The PDK used here is IHP SG13G2 with a modified .lib file: the timing, capacitance and power values were changed, while the .lef, .gds and wire RC files are unchanged. All results below are for the modified .lib, and differ from what the original PDK gives.

<file path="src/rtl/regfile_6809.sv">
// regfile_6809: 6809 register file with dual read ports, write/index/PC/exchange/CC update paths and NMI arming
module regfile_6809 (
    input  logic        clk_in,
    input  logic        rst_in,
    input  logic [3:0]  rda_sel,
    input  logic [3:0]  rdb_sel,
    output logic [15:0] rda_out,
    output logic [15:0] rdb_out,
    input  logic        wr_en,
    input  logic [3:0]  wr_sel,
    input  logic [15:0] wr_data,
    input  logic        ccr_we,
    input  logic [7:0]  ccr_in,
    input  logic        idx_en,
    input  logic [1:0]  idx_sel,
    input  logic [1:0]  idx_op,
    input  logic        pc_inc,
    input  logic        pc_ld,
    input  logic [15:0] pc_in,
    input  logic        exg_en,
    input  logic [3:0]  exg_r0,
    input  logic [3:0]  exg_r1,
    output logic [7:0]  cc_out,
    output logic [7:0]  dp_out,
    output logic [15:0] pc_out,
    output logic [15:0] s_out,
    output logic        nmi_armed
);
    logic [7:0]  a_q, a_d, b_q, b_d, cc_q, cc_d, dp_q, dp_d;
    logic [15:0] x_q, x_d, y_q, y_d, u_q, u_d, s_q, s_d, pc_q, pc_d;
    logic        nmi_q, nmi_d, ex;
    logic [15:0] amt;
    logic [15:0] view [16];
    logic        we [3];
    logic [3:0]  ws [3];
    logic [15:0] wv [3];

    function automatic logic [15:0] p16(input logic en, input logic [3:0] sel, input logic [3:0] code,
                                        input logic [15:0] v, input logic [15:0] cur);
        return (en && sel == code) ? v : cur;
    endfunction

    function automatic logic [7:0] p8(input logic en, input logic [3:0] sel, input logic [3:0] code,
                                      input logic [7:0] v, input logic [7:0] cur);
        return (en && sel == code) ? v : cur;
    endfunction

    always_comb begin
        view     = '{default: 16'hFFFF};
        view[0]  = {a_q, b_q};
        view[1]  = x_q;
        view[2]  = y_q;
        view[3]  = u_q;
        view[4]  = s_q;
        view[5]  = pc_q;
        view[8]  = {8'hFF, a_q};
        view[9]  = {8'hFF, b_q};
        view[10] = {8'hFF, cc_q};
        view[11] = {8'hFF, dp_q};
    end

    assign rda_out = view[rda_sel];
    assign rdb_out = view[rdb_sel];

    // Later writers in the list override earlier ones: write port, then exchange halves
    always_comb begin
        ex    = exg_en && exg_r0 != exg_r1;
        we[0] = wr_en;
        ws[0] = wr_sel;
        wv[0] = wr_data;
        we[1] = ex;
        ws[1] = exg_r1;
        wv[1] = view[exg_r0];
        we[2] = ex;
        ws[2] = exg_r0;
        wv[2] = view[exg_r1];
        amt   = idx_op[1] ? {15'h7FFF, ~idx_op[0]} : {14'h0, idx_op[0], ~idx_op[0]};
        x_d   = (idx_en && idx_sel == 2'd0) ? x_q + amt : x_q;
        y_d   = (idx_en && idx_sel == 2'd1) ? y_q + amt : y_q;
        u_d   = (idx_en && idx_sel == 2'd2) ? u_q + amt : u_q;
        s_d   = (idx_en && idx_sel == 2'd3) ? s_q + amt : s_q;
        pc_d  = pc_ld ? pc_in : pc_inc ? pc_q + 16'd1 : pc_q;
        cc_d  = ccr_we ? ccr_in : cc_q;
        a_d   = a_q;
        b_d   = b_q;
        dp_d  = dp_q;
        for (int k = 0; k < 3; k++) begin
            x_d  = p16(we[k], ws[k], 4'd1, wv[k], x_d);
            y_d  = p16(we[k], ws[k], 4'd2, wv[k], y_d);
            u_d  = p16(we[k], ws[k], 4'd3, wv[k], u_d);
            s_d  = p16(we[k], ws[k], 4'd4, wv[k], s_d);
            pc_d = p16(we[k], ws[k], 4'd5, wv[k], pc_d);
            a_d  = p8(we[k], ws[k], 4'd0, wv[k][15:8], p8(we[k], ws[k], 4'd8, wv[k][7:0], a_d));
            b_d  = p8(we[k], ws[k], 4'd0, wv[k][7:0], p8(we[k], ws[k], 4'd9, wv[k][7:0], b_d));
            cc_d = p8(we[k], ws[k], 4'd10, wv[k][7:0], cc_d);
            dp_d = p8(we[k], ws[k], 4'd11, wv[k][7:0], dp_d);
        end
        nmi_d = nmi_q | (wr_en && wr_sel == 4'd4) | (ex && (exg_r0 == 4'd4 || exg_r1 == 4'd4));
    end

    always_ff @(posedge clk_in) begin
        if (rst_in) begin
            a_q   <= 8'h00;
            b_q   <= 8'h00;
            dp_q  <= 8'h00;
            cc_q  <= 8'h50;
            x_q   <= 16'h0000;
            y_q   <= 16'h0000;
            u_q   <= 16'h0000;
            s_q   <= 16'h0000;
            pc_q  <= 16'h0000;
            nmi_q <= 1'b0;
        end else begin
            a_q   <= a_d;
            b_q   <= b_d;
            dp_q  <= dp_d;
            cc_q  <= cc_d;
            x_q   <= x_d;
            y_q   <= y_d;
            u_q   <= u_d;
            s_q   <= s_d;
            pc_q  <= pc_d;
            nmi_q <= nmi_d;
        end
    end

    assign cc_out    = cc_q;
    assign dp_out    = dp_q;
    assign pc_out    = pc_q;
    assign s_out     = s_q;
    assign nmi_armed = nmi_q;
endmodule

</file>
<file path="config.mk">
export PLATFORM = ihp-sg13g2
export DESIGN_NAME = regfile_6809
export DESIGN_NICKNAME = d
export VERILOG_FILES = /design/src/rtl/regfile_6809.sv
export SDC_FILE = /design/constraint.sdc
export NUM_CORES = 1
export LEC_CHECK = 0
export ABC_AREA = 1
export BUFFER_PORTS_ARGS = -buffer_cell sg13g2_buf_2
export CAP_MARGIN = 15
export CORE_ASPECT_RATIO = 1.1
export CORE_UTILIZATION = 54
export CTS_CLUSTER_SIZE = 8
export DETAILED_ROUTE_END_ITERATION = 10
export GPL_TIMING_DRIVEN = 0
export LIB_FILES = /design/modified/sg13g2_stdcell_typ_1p20V_25C.lib
export PLACE_DENSITY = 0.73
export SETUP_SLACK_MARGIN = 0.5
export SLEW_MARGIN = 20
export SYNTH_ARGS = -nofsm -noshare
export SYNTH_HDL_FRONTEND = slang
export SYNTH_SLANG_ARGS = --single-unit
</file>
<file path="constraint.sdc">
create_clock -name clk_in -period 3.6 [get_ports clk_in]
set_input_delay 0.18 -clock clk_in [delete_from_list [all_inputs] [get_ports clk_in]]
set_output_delay 0.18 -clock clk_in [all_outputs]
set_load 0.01 [all_outputs]
</file>
<file path="ihp-sg13g2_excerpts/config.mk">
# Excerpt of ihp-sg13g2/config.mk
# The design's config.mk overrides what is set with ?=.
export DONT_USE_CELLS += \
sg13g2_lgcp_1 \
sg13g2_sighold \
sg13g2_slgcp_1 \
sg13g2_dfrbp_2
export IO_PLACER_V ?= Metal2
export IO_PLACER_H ?= Metal3
export CORE_MARGIN ?= 17.5
export PLACE_DENSITY ?= 0.65
export MIN_ROUTING_LAYER    ?= Metal2
export MAX_ROUTING_LAYER    ?= Metal5
</file>
<file path="ihp-sg13g2_excerpts/tech.lef">
# Excerpt of ihp-sg13g2/lef/sg13g2_tech.lef
LAYER Metal2
  TYPE ROUTING ;
  DIRECTION VERTICAL ;
  PITCH 0.48 ;
  WIDTH 0.20 ;
END Metal2
LAYER Metal3
  TYPE ROUTING ;
  DIRECTION HORIZONTAL ;
  PITCH 0.42 ;
  WIDTH 0.20 ;
END Metal3
LAYER Metal4
  TYPE ROUTING ;
  DIRECTION VERTICAL ;
  PITCH 0.48 ;
  WIDTH 0.20 ;
END Metal4
LAYER Metal5
  TYPE ROUTING ;
  DIRECTION HORIZONTAL ;
  PITCH 0.42 ;
  WIDTH 0.20 ;
END Metal5
# Excerpt of ihp-sg13g2/lef/sg13g2_stdcell.lef
SITE CoreSite
  CLASS CORE ;
  SIZE 0.48 BY 3.78 ;
END CoreSite
</file>
<file path="ihp-sg13g2_excerpts/setRC.tcl">
# Excerpt of ihp-sg13g2/setRC.tcl
# Resistance in kohm and capacitance in pF, per um of wire. Final timing uses extracted values instead.
set_layer_rc -layer Metal2 -resistance 2.53519E-03 -capacitance 1.69121E-04
set_layer_rc -layer Metal3 -resistance 1.54329E-03 -capacitance 1.82832E-04
set_layer_rc -layer Metal4 -resistance 6.31424E-04 -capacitance 1.66454E-04
set_layer_rc -layer Metal5 -resistance 6.84051E-04 -capacitance 8.57431E-05
set_wire_rc -signal -resistance 2.07259E-03 -capacitance 1.73072E-04
set_wire_rc -clock -resistance 2.48603E-03 -capacitance 1.44812E-04
</file>
<file path="ihp-sg13g2_excerpts/modified/cells.lib">
/* modified .lib: these are not the original PDK's values */
/* Excerpt of the modified library that the flow read. It holds, for a selection of cell families,
   the type with the most instances after synthesis of the first run. Some cells of the worst setup
   path after synthesis of the first run are included. Some of that path's arcs have their delay
   table, with only the index points near the path's slews and loads. Where several tables fit an
   arc's edges, the slowest sets its delay; tables that set no delay on this path are left out.
   Further tables are examples, with their first few index points only. Everything else is left out.
   */
/* /design/modified/sg13g2_stdcell_typ_1p20V_25C.lib (modified) */
library (sg13g2_stdcell_typ_1p20V_25C) {
  delay_model : table_lookup;
  capacitive_load_unit (1,pf);
  leakage_power_unit : "1pW";
  time_unit : "1ns";
  voltage_unit : "1V";
  nom_voltage : 1.2;
  power_lut_template (POWER_7x7ds1) {
    variable_1 : input_transition_time;
    variable_2 : total_output_net_capacitance;
  }
  lu_table_template (TIMING_DELAY_7x7ds1) {
    variable_1 : input_net_transition;
    variable_2 : total_output_net_capacitance;
  }
  power_lut_template (passive_POWER_7x1ds1) {
    variable_1 : input_transition_time;
  }
  cell (sg13g2_a21oi_1) {
    area : 9.072;
    cell_leakage_power : 107.608;
    pin (Y) {
      direction : "output";
      function : "!((A1*A2)+B1)";
      max_capacitance : 0.3;
      timing () {
        related_pin : "A2";
        timing_sense : negative_unate;
        timing_type : combinational;
        cell_fall (TIMING_DELAY_7x7ds1) {
          index_1 ("0.0186, 0.0966");
          index_2 ("0.001, 0.0234");
          values ( \
            "0.0419773, 0.132713", \
            "0.0696242, 0.16856" \
          );
        }
      }
      internal_power () {
        related_pin : "B1";
        rise_power (POWER_7x7ds1) {
          index_1 ("0.0186, 0.0966");
          index_2 ("0.001, 0.0234");
          values ( \
            "0.00211659, 0.00253889", \
            "0.00206049, 0.00230401" \
          );
        }
      }
    }
    pin (A1) {
      direction : "input";
      capacitance : 0.00370712;
    }
    pin (A2) {
      direction : "input";
      capacitance : 0.00375087;
    }
    pin (B1) {
      direction : "input";
      capacitance : 0.0035403;
    }
  }
  cell (sg13g2_a221oi_1) {
    area : 14.5152;
    pin (Y) {
      direction : "output";
      function : "!((A1*A2)+(B1*B2)+C1)";
      max_capacitance : 0.3;
      timing () {
        related_pin : "B1";
        timing_sense : negative_unate;
        timing_type : combinational;
        when : "(A1 * !A2 * B2 * !C1)";
        cell_rise (TIMING_DELAY_7x7ds1) {
          index_1 ("0.0186, 0.0966");
          index_2 ("0.001, 0.0234");
          values ( \
            "0.0916182, 0.284383", \
            "0.117221, 0.312912" \
          );
        }
      }
    }
    pin (A1) {
      direction : "input";
      capacitance : 0.00364886;
    }
    pin (A2) {
      direction : "input";
      capacitance : 0.00369304;
    }
    pin (B1) {
      direction : "input";
      capacitance : 0.00359717;
    }
    pin (B2) {
      direction : "input";
      capacitance : 0.00371533;
    }
    pin (C1) {
      direction : "input";
      capacitance : 0.00351276;
    }
  }
  cell (sg13g2_and2_1) {
    area : 9.072;
    cell_leakage_power : 126.601;
    pin (X) {
      direction : "output";
      function : "(A*B)";
      max_capacitance : 0.3;
      timing () {
        related_pin : "A";
        timing_sense : positive_unate;
        timing_type : combinational;
        cell_fall (TIMING_DELAY_7x7ds1) {
          index_1 ("0.0186, 0.0966, 0.174");
          index_2 ("0.001, 0.0234");
          values ( \
            "0.0467958, 0.0932073", \
            "0.0746481, 0.122217", \
            "0.092008, 0.140907" \
          );
        }
      }
    }
    pin (A) {
      direction : "input";
      capacitance : 0.00300022;
    }
    pin (B) {
      direction : "input";
      capacitance : 0.00299262;
    }
  }
  cell (sg13g2_buf_1) {
    area : 7.2576;
    cell_leakage_power : 159.96;
    pin (X) {
      direction : "output";
      function : "A";
      max_capacitance : 0.3;
    }
    pin (A) {
      direction : "input";
      capacitance : 0.00201442;
    }
  }
  cell (sg13g2_buf_4) {
    area : 14.5152;
    pin (X) {
      direction : "output";
      function : "A";
      max_capacitance : 1.2;
      timing () {
        related_pin : "A";
        timing_sense : positive_unate;
        timing_type : combinational;
        cell_rise (TIMING_DELAY_7x7ds1) {
          index_1 ("0.0186, 0.0966");
          index_2 ("0.001, 0.0936");
          values ( \
            "0.0573988, 0.118642", \
            "0.0911752, 0.153377" \
          );
        }
      }
    }
    pin (A) {
      direction : "input";
      capacitance : 0.00329491;
    }
  }
  cell (sg13g2_dfrbpq_1) {
    area : 48.9888;
    cell_leakage_power : 934.244;
    pin (Q) {
      direction : "output";
      function : "IQ";
      max_capacitance : 0.3;
      timing () {
        related_pin : "CLK";
        timing_sense : non_unate;
        timing_type : rising_edge;
        cell_rise (TIMING_DELAY_7x7ds1) {
          index_1 ("0.0186, 0.0966, 0.174");
          index_2 ("0.001, 0.0234");
          values ( \
            "0.12505, 0.177245", \
            "0.155106, 0.207762", \
            "0.175642, 0.2282" \
          );
        }
      }
    }
    pin (CLK) {
      direction : "input";
      capacitance : 0.0034621;
      internal_power () {
        rise_power (passive_POWER_7x1ds1) {
          index_1 ("0.0186, 0.0966, 0.174");
          values ( \
            "0.0143608, 0.0138587, 0.013893" \
          );
        }
      }
    }
    pin (D) {
      direction : "input";
      capacitance : 0.00177452;
    }
    pin (RESET_B) {
      direction : "input";
      capacitance : 0.00635832;
    }
    ff (IQ,IQN) {
      clear : "RESET_B'";
      clocked_on : "CLK";
      next_state : "D";
    }
  }
  cell (sg13g2_inv_1) {
    area : 5.4432;
    cell_leakage_power : 57.3329;
    pin (Y) {
      direction : "output";
      function : "!(A)";
      max_capacitance : 0.3;
      timing () {
        related_pin : "A";
        timing_sense : negative_unate;
        timing_type : combinational;
        cell_rise (TIMING_DELAY_7x7ds1) {
          index_1 ("0.0186, 0.0966");
          index_2 ("0.001, 0.0234");
          values ( \
            "0.0273511, 0.112913", \
            "0.0529784, 0.169414" \
          );
        }
      }
    }
    pin (A) {
      direction : "input";
      capacitance : 0.00301082;
    }
  }
  cell (sg13g2_nand2_1) {
    area : 7.2576;
    cell_leakage_power : 99.9321;
    pin (Y) {
      direction : "output";
      function : "!(A*B)";
      max_capacitance : 0.3;
      internal_power () {
        related_pin : "B";
        rise_power (POWER_7x7ds1) {
          index_1 ("0.0186, 0.0966");
          index_2 ("0.001, 0.0234");
          values ( \
            "0.00226342, 0.00243461", \
            "0.00208641, 0.00227666" \
          );
        }
      }
    }
    pin (A) {
      direction : "input";
      capacitance : 0.00303023;
    }
    pin (B) {
      direction : "input";
      capacitance : 0.00312703;
    }
  }
  cell (sg13g2_nand2b_1) {
    area : 9.072;
    pin (Y) {
      direction : "output";
      function : "!(!A_N*B)";
      max_capacitance : 0.3;
      timing () {
        related_pin : "A_N";
        timing_sense : positive_unate;
        timing_type : combinational;
        cell_fall (TIMING_DELAY_7x7ds1) {
          index_1 ("0.0186, 0.0966");
          index_2 ("0.001, 0.0234");
          values ( \
            "0.0601443, 0.152339", \
            "0.0910638, 0.183828" \
          );
        }
      }
    }
    pin (A_N) {
      direction : "input";
      capacitance : 0.00235429;
    }
    pin (B) {
      direction : "input";
      capacitance : 0.00317664;
    }
  }
  cell (sg13g2_nor2_1) {
    area : 7.2576;
    cell_leakage_power : 114.434;
    pin (Y) {
      direction : "output";
      function : "!(A+B)";
      max_capacitance : 0.3;
      timing () {
        related_pin : "A";
        timing_sense : negative_unate;
        timing_type : combinational;
        cell_rise (TIMING_DELAY_7x7ds1) {
          index_1 ("0.0186, 0.0966, 0.174");
          index_2 ("0.001, 0.0234, 0.039");
          values ( \
            "0.0520154, 0.214417, 0.325743", \
            "0.0813571, 0.25301, 0.36471", \
            "0.0973003, 0.286683, 0.399808" \
          );
        }
      }
    }
    pin (A) {
      direction : "input";
      capacitance : 0.0026758;
    }
    pin (B) {
      direction : "input";
      capacitance : 0.00256877;
    }
  }
  cell (sg13g2_o21ai_1) {
    area : 9.072;
    cell_leakage_power : 140.57;
    pin (Y) {
      direction : "output";
      function : "!((A1+A2)*B1)";
      max_capacitance : 0.3;
      timing () {
        related_pin : "A2";
        timing_sense : negative_unate;
        timing_type : combinational;
        cell_rise (TIMING_DELAY_7x7ds1) {
          index_1 ("0.0186, 0.0966, 0.174");
          index_2 ("0.001, 0.0234");
          values ( \
            "0.0655019, 0.242328", \
            "0.0984451, 0.282231", \
            "0.121567, 0.32121" \
          );
        }
      }
    }
    pin (A1) {
      direction : "input";
      capacitance : 0.00330412;
    }
    pin (A2) {
      direction : "input";
      capacitance : 0.00327379;
    }
    pin (B1) {
      direction : "input";
      capacitance : 0.00314544;
    }
  }
  cell (sg13g2_or2_1) {
    area : 9.072;
    cell_leakage_power : 221.747;
    pin (X) {
      direction : "output";
      function : "(A+B)";
      max_capacitance : 0.3;
      timing () {
        related_pin : "A";
        timing_sense : positive_unate;
        timing_type : combinational;
        cell_rise (TIMING_DELAY_7x7ds1) {
          index_1 ("0.0186, 0.0966, 0.174");
          index_2 ("0.001, 0.0234");
          values ( \
            "0.0698947, 0.151703", \
            "0.115978, 0.198435", \
            "0.145696, 0.229231" \
          );
        }
      }
    }
    pin (A) {
      direction : "input";
      capacitance : 0.00293781;
    }
    pin (B) {
      direction : "input";
      capacitance : 0.00273357;
    }
  }
  cell (sg13g2_tiehi) {
    area : 7.2576;
    cell_leakage_power : 59.2274;
    pin (L_HI) {
      direction : "output";
      function : "1";
    }
  }
  cell (sg13g2_xor2_1) {
    area : 14.5152;
    cell_leakage_power : 273.529;
    pin (X) {
      direction : "output";
      function : "(A^B)";
      max_capacitance : 0.3;
      timing () {
        related_pin : "A";
        timing_sense : non_unate;
        timing_type : combinational;
        cell_rise (TIMING_DELAY_7x7ds1) {
          index_1 ("0.0186, 0.0966, 0.174");
          index_2 ("0.001, 0.0234, 0.039");
          values ( \
            "0.0687097, 0.22308, 0.328809", \
            "0.102187, 0.261807, 0.36788", \
            "0.122674, 0.294407, 0.401367" \
          );
        }
      }
    }
    pin (A) {
      direction : "input";
      capacitance : 0.00494093;
    }
    pin (B) {
      direction : "input";
      capacitance : 0.00441662;
    }
  }
}
</file>
# results with the modified .lib
# Word level (Yosys, flattened, before mapping)
# Cells that the tools add are included.
[totals]
reg_bits = 113
inputBits = 72
output_inout_bits = 81
[classes]
n_addsub = 5
n_lt_le_gt_ge = 4
n_eq_ne = 31
muxes = 53
bitwise = 7
n_reduce_logical = 50
[op_table]
columns = ["op", "n"]
rows = [
  ["$mux W16", 30],
  ["$bmux W16 S4", 4],
  ["$mux W8", 19],
  ["$add A16 B16 Y16", 4],
  ["$eq A4 B4 Y1 const B", 12],
  ["$logic_and A1 B1 Y1", 36],
  ["$eq A4 B2 Y1 const B", 6],
  ["$eq A4 B3 Y1 const B", 6],
  ["$ge A5 B5 Y1 const B", 4],
  ["$not A4 Y5", 4],
  ["$reduce_bool A4 Y1", 5],
  ["$add A16 B1 Y16 const B", 1],
  ["$eq A4 B1 Y1 const B", 3],
  ["$logic_not A4 Y1", 3],
  ["$reduce_bool A6 Y1", 2],
  ["$reduce_bool A5 Y1", 1],
  ["$eq A2 B2 Y1 const B", 2],
  ["$ne A4 B4 Y1", 1],
  ["$reduce_bool A3 Y1", 1],
  ["$eq A2 B1 Y1 const B", 1],
  ["$logic_not A2 Y1", 1],
  ["$or A1 B1 Y1", 2],
  ["$logic_or A1 B1 Y1", 1],
  ["$not A1 Y1", 1],
]

# Longest topological paths before layout
# Gate-level depths: netlist of the first run.
[depth]
depth_word = 8
depth_mapped = 26
depth_no_buf = 24

# Worst setup path after synthesis of the first run
# OpenSTA, ideal clock, no wires.
[synth_timing]
path_type = "input-to-reg"
start = "in idx_op[1]"
end = "reg x_q[3]"
setup_time_ns = 0.111
t_arrival_ns = 1.772
required_ns = 3.489
path_slack_ns = 1.717
cell_stages = 17
path_buffers = 11
path_cell_list = "buf_8 > buf_4 > buf_2 > buf_4 > buf_4 > buf_4 > buf_1 > buf_2 > buf_2 > buf_2 > buf_2 > a21oi_1 > and2_1 > o21ai_1 > a22oi_1 > nand2b_1 > a221oi_1"
[synth_between]
elab_chain_cells = 6
[synth_lines]
columns = ["item", "line_no", "text"]
rows = [
  ["from (decl)", "16", "input logic [1:0] idx_op,"],
  ["$mux W16", "77", "amt = idx_op[1] ? {15'h7FFF, ~idx_op[0]} : {14'h0, idx_op[0], ~idx_op[0]};"],
  ["$add A16 B16 Y16", "78", "x_d = (idx_en && idx_sel == 2'd0) ? x_q + amt : x_q;"],
  ["$mux W16", "78", ""],
  ["$mux W16 (3 in a row)", "40", "return (en && sel == code) ? v : cur;"],
  ["to (signal assigned)", "107", "x_q <= 16'h0000;"],
  ["to (signal assigned)", "118", "x_q <= x_d;"],
  ["to (decl)", "30", "logic [15:0] x_q, x_d, y_q, y_d, u_q, u_d, s_q, s_d, pc_q, pc_d;"],
]
# Every way passes these cells. The select of a mux whose other input is x is not followed.
# A chain may end at the register's enable or synchronous reset.

# Worst setup path after layout of the first run
# Same ends and word-level chain as after synthesis.

# Use of the excerpt's cells after synthesis of the first run
[synth_cells_by_type]
columns = ["lib_cell", "n", "area_um2"]
rows = [
  ["a21oi_1", 445, 4037.0],
  ["nand2_1", 409, 2968.4],
  ["o21ai_1", 325, 2948.4],
  ["buf_1", 264, 1916.0],
  ["inv_1", 199, 1083.2],
  ["nor2_1", 141, 1023.3],
  ["dfrbpq_1", 113, 5535.7],
  ["a221oi_1", 72, 1045.1],
  ["xor2_1", 49, 711.2],
  ["nand2b_1", 24, 217.7],
  ["buf_4", 13, 188.7],
  ["and2_1", 10, 90.7],
  ["or2_1", 1, 9.1],
  ["tiehi", 1, 7.3],
  ["other types (20)", 495, 5227.8],
  ["all cells", 2561, 27009.7],
]

# Slew, load and delay along the worst setup path after synthesis of the first run
# OpenSTA, ideal clock, no wires.
[synth_path_start]
path_type = "input-to-reg"
input_arrival_ns = 0.1800
[synth_arcs]
columns = ["lib_cell", "arc", "edge_in_out", "input_slew_ns", "fanout", "load_pF", "cell_delay_ns"]
rows = [
  ["buf_8", "A to X", "rise to rise", 0.0000, 6, 0.0232, 0.0450],
  ["buf_4", "A to X", "rise to rise", 0.0196, 10, 0.0378, 0.0822],
  ["buf_2", "A to X", "rise to rise", 0.0438, 10, 0.0382, 0.1016],
  ["buf_4", "A to X", "rise to rise", 0.0710, 10, 0.0412, 0.1069],
  ["buf_4", "A to X", "rise to rise", 0.0476, 10, 0.0339, 0.0918],
  ["buf_4", "A to X", "rise to rise", 0.0415, 10, 0.0385, 0.0922],
  ["buf_1", "A to X", "rise to rise", 0.0448, 10, 0.0363, 0.1318],
  ["buf_2", "A to X", "rise to rise", 0.1261, 10, 0.0377, 0.1298],
  ["buf_2", "A to X", "rise to rise", 0.0714, 10, 0.0365, 0.1104],
  ["buf_2", "A to X", "rise to rise", 0.0687, 10, 0.0333, 0.1053],
  ["buf_2", "A to X", "rise to rise", 0.0637, 10, 0.0369, 0.1079],
  ["a21oi_1", "A2 to Y", "rise to fall", 0.0693, 2, 0.0055, 0.0792],
  ["and2_1", "A to X", "fall to fall", 0.0614, 1, 0.0031, 0.0665],
  ["o21ai_1", "A2 to Y", "fall to rise", 0.0186, 1, 0.0038, 0.0875],
  ["a22oi_1", "B2 to Y", "rise to fall", 0.0843, 1, 0.0023, 0.0598],
  ["nand2b_1", "A_N to Y", "fall to fall", 0.0606, 1, 0.0036, 0.0876],
  ["a221oi_1", "B1 to Y", "fall to rise", 0.0445, 1, 0.0018, 0.1067],
]
[synth_path_end]
t_arrival_ns = 1.7722
required_ns = 3.4892
path_slack_ns = 1.7170

# results with the modified .lib
==> results of run 1 <==
-- kinds of logic after synthesis --
logic type | after synthesis | synth area share (%)
other | 1 | 0.0269
DFF | 113 | 20.5
and+or+nand+nor | 841 | 25.0
AOI/OAI and AO/OA | 967 | 35.1
buffers and inverters | 545 | 14.4
xor gates and xnor gates | 94 | 5.05
-- per-stage QoR --
step / utilization, % / setup WS [ns] / TNS [ns] / total power [mW]
finish: 65.2 / 0.634 / 0 / 6.68
global route: 65.2 / 0.537 / 0 / 6.81
CTS: 65.1 / 0.539 / 0 / 6.56
detailed placement: 61.6 / -0.434 / -3.17 / 4.11
global placement: 59.0 / 1.06 / 0 / 4.03
floorplan: - / 1.72 / 0 / 3.47
-- cell usage after synthesis --
| master | number |
|---|---|
| a21oi_1 | 445 |
| nand2_1 | 409 |
| o21ai_1 | 325 |
| buf_1 | 264 |
| inv_1 | 199 |
| nand3_1 | 192 |
| nor2_1 | 141 |
| dfrbpq_1 | 113 |
| a22oi_1 | 82 |
| a221oi_1 | 72 |
| xor2_1 | 49 |
| xnor2_1 | 45 |
| a21o_1 | 40 |
| buf_2 | 32 |
| inv_2 | 25 |
| nand2b_1 | 24 |
| nor3_1 | 16 |
| buf_4 | 13 |
| nand4_1 | 13 |
| nand3b_1 | 11 |
| and2_1 | 10 |
| buf_8 | 7 |
| nor2_2 | 7 |
| nand2_2 | 6 |
| inv_4 | 4 |
| a21oi_2 | 3 |
| nor2b_1 | 3 |
| nor2b_2 | 3 |
| nor4_1 | 3 |
| and3_1 | 1 |
| inv_8 | 1 |
| nand2b_2 | 1 |
| or2_1 | 1 |
| tiehi | 1 |
-- worst max path at each step --
stage              start                   to  slack [ns]
2_1_floorplan  idx_op[1]  x_q[3]$_SDFFE_PP0P_        1.72
3_3_place_gp   exg_r0[1]  y_q[2]$_SDFFE_PP0P_        1.06
3_5_place_dp   idx_op[1]  x_q[3]$_SDFFE_PP0P_       -0.43
4_1_cts        idx_op[1]  x_q[3]$_SDFFE_PP0P_        0.54
5_1_grt        idx_op[1]  x_q[3]$_SDFFE_PP0P_        0.54
6_report       idx_op[1]  x_q[3]$_SDFFE_PP0P_        0.63
-- per-layer routing --
metal	part of all wire [%]	track usage (%)	wire, um	up-vias
Metal1	-	-	-	9597
Metal2	32	46.0	38300	9844
Metal3	42	36.0	50000	2560
Metal4	21	8.73	24400	483
Metal5	4.7	2.07	5600	-
-- layout by cell type (no fill, tap or decap) --
master / Yosys / routed
a21o_1: 40 / 40
a21oi_1: 445 / 445
a21oi_2: 3 / 3
a221oi_1: 72 / 72
a22oi_1: 82 / 82
and2_1: 10 / 10
and3_1: 1 / 1
buf_1: 264 / 429
buf_16: 0 / 16
buf_2: 32 / 163
buf_4: 13 / 29
buf_8: 7 / 40
dfrbpq_1: 113 / 113
inv_1: 199 / 199
inv_2: 25 / 25
inv_4: 4 / 4
inv_8: 1 / 1
nand2_1: 409 / 409
nand2_2: 6 / 6
nand2b_1: 24 / 24
nand2b_2: 1 / 1
nand3_1: 192 / 192
nand3b_1: 11 / 11
nand4_1: 13 / 13
nor2_1: 141 / 141
nor2_2: 7 / 7
nor2b_1: 3 / 3
nor2b_2: 3 / 3
nor3_1: 16 / 16
nor4_1: 3 / 3
o21ai_1: 325 / 325
or2_1: 1 / 1
tiehi: 1 / 113
xnor2_1: 45 / 45
xor2_1: 49 / 49
-- sequential cells by signal, summed over array words and instances, names as in the netlist --
| signal | cells |
|---|---|
| a_q | 8 |
| dp_out | 8 |
| cc_out | 8 |
| pc_out | 16 |
| b_q | 8 |
| s_out | 16 |
| y_q | 16 |
| x_q | 16 |
| u_q | 16 |
| nmi_armed | 1 |
-- where the power goes --
part / internal, mW / total (mW) / switching (mW)
clock: 1.84 / 2.47 / 0.624
combinational: 0.572 / 1.79 / 1.22
sequential: 2.39 / 2.41 / 0.0298
total: 4.80 / 6.68 / 1.87
-- cell type report --
type                    instances  area (um^2)
multi-input cells            1902        17600
fillers                      2893        17100
flip-flops and latches        113         5540
plain buffers                 316         2560
repair buffers                297         2400
clock buffers                  64         1720
inverters                     229         1330
tie cells                     113          820
-- critical path, stage by stage --
cell and delay [ns]:
buf_8 0.05, buf_4 0.08, buf_2 0.13, buf_2 0.10
buf_2 0.12, buf_4 0.12, buf_2 0.13, buf_4 0.11
buf_2 0.11, buf_4 0.10, buf_2 0.13, buf_1 0.11
buf_4 0.12, buf_2 0.10, buf_2 0.14, buf_2 0.10
buf_2 0.12, buf_2 0.11, buf_2 0.14, buf_2 0.10
buf_2 0.13, a21oi_1 0.10, and2_1 0.08, o21ai_1 0.09
a22oi_1 0.07, nand2b_1 0.12, a221oi_1 0.12
==> results.json, run 1 <==
{
  "yosys_warnings": 1,
  "antenna_found_initial": 0,
  "yosysTopAreaCell": "dfrbpq_1",
  "gp_congestion": 0.701,
  "layout.nets": 3093,
  "taps": 0,
  "slew_headroom_pct": 72.0,
  "grt_pass1_wl_um": 164000,
  "root_buffer": "buf_8",
  "dp_hpwl_um": 95500,
  "finalNonFillerCells": 3034,
  "drv_cap": 0,
  "cts_setup_buffers": 0,
  "hold_viol": 0,
  "io-pin-count": 153,
  "status": "finished, violations left",
  "post-route-period-util_pct": 82.4,
  "r2r-end": "s_out[15]$_SDFFE_PP0P_",
  "synth_top_area_share_pct": 20.5,
  "stdcell_area_mm2": 0.0319,
  "path_class": "primary input to flip-flop",
  "initial_utilization_pct": 55.1,
  "power.density_mw_per_mm2": 209,
  "maxSlewViolCount": 0,
  "grt_max_degree": 17,
  "io_buffers": 122,
  "synthToLayoutAreaGrowth_pct": 18.3,
  "ys_types": 34,
  "worst_slew_pin_slew_ns": 0.702,
  "die_h_um": 270,
  "hold_depth": 3,
  "r2r_cells": 22,
  "cts.sinks": 113,
  "start_kind": "primary input",
  "grt-ovfl-total": 0,
  "place_inst": 2970,
  "insertedDiodeCount": 0,
  "avgSynthCellArea_um2": 10.5,
  "whs_ns": 0.173,
  "ys_seq_area_share_pct": 20.5,
  "p_leak_nw": 1340,
  "grt_usage_pct": 22.8,
  "hold_end": "cc_out[6]$_SDFFE_PP1P_",
  "ant_nets": 0,
  "first_pass_iters": 6,
  "syn_area_mm2": 0.0270,
  "fanout_violations": 1,
  "routedWlPerCell_um": 39.0,
  "rrSetupSlack_ns": 1.20,
  "cp_data_required_time_ns": 3.77,
  "cts_tree": "built",
  "peakVddDrop_mv": 6.61,
  "rsz0062_at_grt": "false",
  "cp_max_fo": 8,
  "rows": 61,
  "dpl_cell_area_mm2": 0.0302,
  "synth_seq_cells": 113,
  "setup_viol": 0,
  "cp_data_arrival_time_ns": 3.13,
  "drt_iter0_markers": 3675,
  "drive_above_1_share_pct": 9.82,
  "numCtsBuffers": 49,
  "dieWidth_um": 248,
  "violations": "max-fanout violations",
  "h-tree-depth": 5,
  "vias_per_cell": 7.41,
  "netlist_instances": 2561,
  "fp.dieArea_mm2": 0.0669,
  "end_kind": "flip-flop",
  "core_mm2": 0.0490,
  "min_path_type": "primary input to flip-flop",
  "vias": 22484,
  "clk_pin_slew_ns": 0.03,
  "netlist_top_cells_area": "dfrbpq_1 20%, a21oi_1 15%, nand2_1 11%",
  "clock_latency_ns": 0.29,
  "clock.fmax_ghz": 0.337,
  "cts_hold_buf": 0,
  "hp-start": "rst_in",
  "drt-total-wl_um": 118000,
  "skew_ns": 0.00908,
  "grt_pass1_vias": 20322,
  "r2r_start": "s_out[3]$_SDFFE_PP0P_",
  "layout_min_cycle_time_ns": 2.97,
  "cts_resized": 8,
  "cts_buffer_depth": 3,
  "drc": 0
}
Power figures use the tool's default switching activity.
==> run 2: changes to the inputs <==
==> constraint.sdc (replaced) <==
create_clock -name clk_in -period 2.8 [get_ports clk_in]
set_input_delay 0.14 -clock clk_in [delete_from_list [all_inputs] [get_ports clk_in]]
set_output_delay 0.14 -clock clk_in [all_outputs]
set_load 0.01 [all_outputs]
# results with the modified .lib
==> run 2 against run 1 <==
  * The flow still finishes with violations (max-fanout violations)
  * Final area grew 1.2%
  * Cell count grew 0.59%
  * Sequential power up 29%
  * Utilization is 0.79 points higher
  * Global-route usage is essentially flat
  * Non-clock buffer count rose by 18
  * Die area stayed put
  * Wire length is 0.82% higher
  * Register-to-register slack got worse by 0.67 ns
  * Highest routed layer unchanged
==> results.json, run 2 (synthesis results as in run 1) <==
{
  "status": "finished, violations left",
  "violations": "max-fanout violations",
  "cts_hold_buf": 0,
  "slowest_stage": "inv_1",
  "cp_data_arrival_time_ns": 2.45,
  "grt_usage_pct": 22.8,
  "skew_ns": 0.00873,
  "antenna_found_initial": 0,
  "drive_above_1_share_pct": 10.9,
  "pwr-share-seq_pct": 36.0,
  "cp_slowest_stage_delay_ns": 0.37,
  "rrSetupSlack_ns": 0.53,
  "vias": 22781,
  "regArea_mm2": 0.00554,
  "drt_iter0_markers": 3728,
  "path_delay_family": "buffers and inverters",
  "start_kind": "primary input",
  "grt_pass1_wl_um": 164000,
  "rsz0062_at_grt": "true",
  "layout.cells.most_common": "a21oi_1",
  "taps": 0,
  "end_kind": "flip-flop",
  "drv_cap": 0,
  "dpl_cell_area_mm2": 0.0302,
  "grt-ovfl-total": 0,
  "fp.dieArea_mm2": 0.0669,
  "cts_tree": "built",
  "fin_util_pct": 65.9,
  "min_path_type": "primary input to flip-flop",
  "clock.fmax_ghz": 0.439,
  "p_int_mw": 6.20,
  "fill_cells": 2857,
  "drc": 0,
  "rows": 61,
  "fanout_violations": 1,
  "slew_headroom_pct": 73.7,
  "p_switching_mw": 2.43,
  "peakVddDrop_mv": 8.58,
  "h-tree-depth": 5,
  "first_pass_iters": 6,
  "synthToLayoutAreaGrowth_pct": 19.7,
  "p_leak_nw": 1330,
  "io-pin-count": 153,
  "cp_max_fo": 8,
  "setup_slack_ns": 0.520,
  "hold_depth": 3,
  "setup_viol": 0,
  "numCtsBuffers": 49,
  "grt_pass1_vias": 20324,
  "mostFrequentLayoutCells": "441 x a21oi_1, 433 x buf_1, 407 x nand2_1",
  "clk_pin_slew_ns": 0.03,
  "drt-total-wl_um": 119000,
  "vias_per_cell": 7.46,
  "multi_input_area_mm2": 0.0176,
  "grt_max_degree": 17,
  "hp-start": "rst_in",
  "r2r_cells": 11,
  "cp.buffers_inverters": 8,
  "power_frac_comb_pct": 27.2,
  "r2r_start": "pc_out[5]$_SDFFE_PP0P_",
  "routedWlPerCell_um": 39.1,
  "cts.sinks": 113,
  "hold_viol": 0,
  "layout.nets": 3111,
  "dp_slack_ns": -1.19,
  "maxSlewViolCount": 0,
  "dp_hpwl_um": 95500,
  "dieWidth_um": 248,
  "gp_congestion": 0.701,
  "ant_nets": 0,
  "power.density_mw_per_mm2": 267,
  "cp_data_required_time_ns": 2.97,
  "stdcell_area_mm2": 0.0323,
  "path_class": "primary input to flip-flop",
  "pwr-share-clk_pct": 36.8,
  "initial_utilization_pct": 55.1,
  "post-route-period-util_pct": 81.4,
  "clock_latency_ns": 0.29,
  "cts_buffer_depth": 3,
  "hold_end": "cc_out[6]$_SDFFE_PP1P_",
  "io_buffers": 122,
  "die_h_um": 270,
  "path_cells": "buf_2 -> buf_2 -> inv_2 -> nor2_1 -> inv_2 -> nor2_1 -> buf_1 -> buf_1 -> a22oi_1 -> nand3_1 -> buf_1 -> inv_1 -> o21ai_1 -> o21ai_1 -> nand2_1 -> o21ai_1 -> nand2_1 -> a221oi_1",
  "insertedDiodeCount": 0,
  "worst_slew_pin_slew_ns": 0.660,
  "root_buffer": "buf_8",
  "swShare_pct": 28.1,
  "core_mm2": 0.0490,
  "layout_min_cycle_time_ns": 2.28,
  "whs_ns": 0.132,
  "r2r-end": "a_q[5]$_SDFFE_PP0P_"
}
## run 2: cell types whose count changed in the layout (fill, tap and decap cells not counted), sizes merged
cell / change
buf: +18
## run 2: layer usage
layer | wire, um | vias to the layer above | share of wire [%] | GRT usage (%)
Metal1 | - | 9639 | - | -
Metal2 | 38800 | 9978 | 33 | 46.1
Metal3 | 50400 | 2652 | 42 | 36.0
Metal4 | 24700 | 512 | 21 | 8.74
Metal5 | 5470 | - | 4.6 | 2.07
## run 2: power groups by stage
stage	clock network (mW)	logic (mW)	registers [mW]
after floorplan	0	1.34	3.12
after global placement	0	2.06	3.12
after detailed placement	0	2.17	3.12
after CTS	3.15	2.19	3.10
after global routing	3.25	2.44	3.11
final	3.18	2.34	3.11
## run 2: worst reg2reg max path: stages, from the launching register on
cell	delay, ns
dfrbpq_1	0.13
buf_1	0.14
inv_1	0.32
a21oi_1	0.13
o21ai_1	0.06
nand2_1	0.44
inv_1	0.50
a21oi_1	0.15
a21oi_1	0.09
nand2_1	0.07
nand3_1	0.06
a221oi_1	0.08
## run 2: layout make-up
type,instances,share of cell area (%)
inverters,229,4.19
tie cells,113,2.54
multi-input cells,1902,54.5
flip-flops and latches,113,17.1
repair buffers,315,8.26
plain buffers,316,8.04
clock buffers,64,5.33
## run 2: worst max-delay path by stage
| stage | from | to | depth (start not counted) |
|---|---|---|---|
| after floorplan | pc_out[1]$_SDFFE_PP0P_ | pc_out[15]$_SDFFE_PP0P_ | 15 |
| after global routing | exg_r1[2] | s_out[15]$_SDFFE_PP0P_ | 22 |
| after global placement | exg_r0[1] | y_q[2]$_SDFFE_PP0P_ | 13 |
| after detailed placement | idx_op[1] | x_q[3]$_SDFFE_PP0P_ | 27 |
| after CTS | idx_op[1] | x_q[3]$_SDFFE_PP0P_ | 27 |
| final | exg_r0[2] | a_q[1]$_SDFFE_PP0P_ | 18 |
## run 2: what timing repair did
item,in CTS,in global routing
pin swaps,0,11
setup endpoints to repair,35,71
hold endpoints to repair,0,0
setup buffers,0,18
gates resized for setup,28,39
## run 2: stage by stage
step | setup TNS (ns) | instances | total power, mW
final | 0 | 3052 | 8.63
after global placement | 0 | 2795 | 5.18
after detailed placement | -20.13 | 2970 | 5.29
after floorplan | 0 | 2673 | 4.46
after CTS | 0 | 3034 | 8.45
after global routing | 0 | 3052 | 8.80
==> run 3: changes to the inputs <==
--- a/config.mk
+++ b/config.mk
@@ -14,7 +14,7 @@
 export DETAILED_ROUTE_END_ITERATION = 10
 export GPL_TIMING_DRIVEN = 0
 export LIB_FILES = /design/modified/sg13g2_stdcell_typ_1p20V_25C.lib
-export PLACE_DENSITY = 0.73
+export PLACE_DENSITY = 0.76
 export SETUP_SLACK_MARGIN = 0.5
 export SLEW_MARGIN = 20
 export SYNTH_ARGS = -nofsm -noshare
==> constraint.sdc (replaced) <==
create_clock -name clk_in -period 2 [get_ports clk_in]
set_input_delay 0.1 -clock clk_in [delete_from_list [all_inputs] [get_ports clk_in]]
set_output_delay 0.1 -clock clk_in [all_outputs]
set_load 0.01 [all_outputs]
# results with the modified .lib
==> run 3 against run 2 <==
  * The flow finishes with violations (design-rule violations, max-fanout violations, negative setup slack)
  * First-iteration DRC count grew 73%
  * Non-clock buffer count grew 504
  * Sequential share of layout area shrank 3.2 points
  * Final area grew 24%
  * Largest power group is now combinational logic
  * Highest routed layer unchanged
==> results.json, run 3 (synthesis results as in run 1) <==
{
  "grt_pass1_vias": 23072,
  "metal3WireLength_um": 52100,
  "multi_input_area_mm2": 0.0183,
  "dpl_cell_area_mm2": 0.0305,
  "io-pin-count": 153,
  "vias_per_cell": 8.17,
  "root_buffer": "buf_8",
  "drc": 16,
  "io_buffers": 122,
  "taps": 0,
  "cp_slowest_stage_delay_ns": 0.19,
  "r2r-end": "u_q[2]$_SDFFE_PP0P_",
  "status": "finished, violations left",
  "peakVddDrop_mv": 11.1,
  "drv_cap": 0,
  "routed-wl-metal4_um": 43700,
  "grt_pass1_wl_um": 188000,
  "end_kind": "flip-flop",
  "r2r_start": "u_q[2]$_SDFFE_PP0P_",
  "h-tree-depth": 5,
  "layout.cells.most_common": "buf_1",
  "grt_usage_pct": 26.0,
  "drt_iter0_markers": 6446,
  "hold_viol": 0,
  "grt-ovfl-total": 0,
  "cp_data_required_time_ns": 2.21,
  "initial_utilization_pct": 55.1,
  "antenna_found_initial": 0,
  "stdcell_area_mm2": 0.0400,
  "rsz0062_at_grt": "true",
  "maxSlewViolCount": 0,
  "post-route-period-util_pct": 128,
  "tns_ns": -10.14,
  "setup_viol": 45,
  "metal2_length_um": 44800,
  "grt_max_degree": 17,
  "path_class": "flip-flop to flip-flop",
  "routedWlPerCell_um": 43.2,
  "clock_latency_ns": 0.32,
  "setup_slack_ns": -0.551,
  "die_h_um": 270,
  "insertedDiodeCount": 0,
  "slew_headroom_pct": 75.5,
  "start_kind": "flip-flop",
  "cts.sinks": 113,
  "gp_congestion": 0.703,
  "p_leak_nw": 1200,
  "cts_buffer_depth": 3,
  "layout_min_cycle_time_ns": 2.55,
  "r2r_cells": 28,
  "power.density_mw_per_mm2": 342,
  "core_mm2": 0.0490,
  "first_pass_iters": 11,
  "cp_max_fo": 2,
  "numCtsBuffers": 49,
  "hp-start": "rst_in",
  "dp_hpwl_um": 94800,
  "hold_depth": 3,
  "skew_ns": 0.0203,
  "regArea_mm2": 0.00555,
  "drt-total-wl_um": 154000,
  "rows": 61,
  "rrSetupSlack_ns": -0.55,
  "violations": "design-rule violations, max-fanout violations, negative setup slack",
  "vias": 29072,
  "crit_path_frequent_cell": "buf_1",
  "clk_pin_slew_ns": 0.02,
  "whs_ns": 0.0791,
  "drive_above_1_share_pct": 24.9,
  "cts_tree": "built",
  "fill_cells": 1765,
  "mostFrequentLayoutCells": "621 x buf_1, 391 x a21oi_1, 361 x buf_2",
  "ant_nets": 0,
  "clock.fmax_ghz": 0.392,
  "layout.nets": 3615,
  "hold_end": "cc_out[4]$_SDFFE_PP1P_",
  "worst_slew_pin_slew_ns": 0.614,
  "dieWidth_um": 248,
  "fanout_violations": 1,
  "slowest_stage": "xor2_1",
  "cp_data_arrival_time_ns": 2.76,
  "fp.dieArea_mm2": 0.0669,
  "min_path_type": "primary input to flip-flop",
  "synthToLayoutAreaGrowth_pct": 48.0
}
-- run 3: cell count changes in the layout (fill, tap and decap cells not counted), sizes merged --
cell  delta
buf    +505
-- run 3: area by class of cell --
| cell class | count | area share (%) |
|---|---|---|
| plain buffers | 316 | 8.63 |
| tie cells | 113 | 2.05 |
| inverters | 229 | 4.44 |
| clock buffers | 65 | 4.32 |
| repair buffers | 819 | 20.8 |
| flip-flops and latches | 113 | 13.9 |
| multi-input cells | 1902 | 45.8 |
-- run 3: worst max-delay path by stage --
stage | start | end | slack (ns) | cells after the start
final | u_q[2]$_SDFFE_PP0P_ | u_q[2]$_SDFFE_PP0P_ | -0.55 | 28
after global routing | u_q[2]$_SDFFE_PP0P_ | u_q[2]$_SDFFE_PP0P_ | -0.49 | 28
after CTS | pc_out[0]$_SDFFE_PP0P_ | pc_out[14]$_SDFFE_PP0P_ | 0.09 | 17
after detailed placement | idx_op[1] | x_q[3]$_SDFFE_PP0P_ | -1.91 | 27
after global placement | exg_r0[1] | u_q[2]$_SDFFE_PP0P_ | -0.44 | 13
after floorplan | pc_out[1]$_SDFFE_PP0P_ | pc_out[15]$_SDFFE_PP0P_ | 0.16 | 15
-- run 3: report_power, final --
group / internal [mW] / total (mW) / switching [mW]
Sequential: 4.30 / 4.36 / 0.0671
Clock: 3.34 / 4.53 / 1.20
Combinational: 1.90 / 4.76 / 2.87
Total: 9.53 / 13.7 / 4.13
-- run 3: layer usage --
metal	vias up	global-route usage (%)	part of all wire, %
Metal4	1647	15.3	28
Metal5	-	2.91	8.5
Metal2	12054	51.3	29
Metal3	4720	37.2	34
Metal1	10651	-	-
-- run 3: repair_timing --
item,CTS,global route
endpoints found under the setup margin,138,139
resized for setup,378,387
setup buffers,409,113
pin swaps,89,132
hold buffers,0,0
-- run 3: critical path: cells and delay by family (launching register included) --
kind | cells | cell delay [ns]
buf+inv | 22 | 1.40
xor+xnor | 2 | 0.36
flops | 1 | 0.15
compound gates | 4 | 0.50
-- run 3: per-stage QoR --
step           std cells  total power, mW  utilization, %  setup slack [ns]
6_report            3557             13.7            81.6            -0.551
5_1_grt             3557             13.7            81.6            -0.489
4_1_cts             3444             12.5            76.3            0.0922
3_5_place_dp        2970             7.43            62.2             -1.91
3_3_place_gp        2795             7.28            59.6            -0.436
2_1_floorplan       2673             6.29               -             0.155
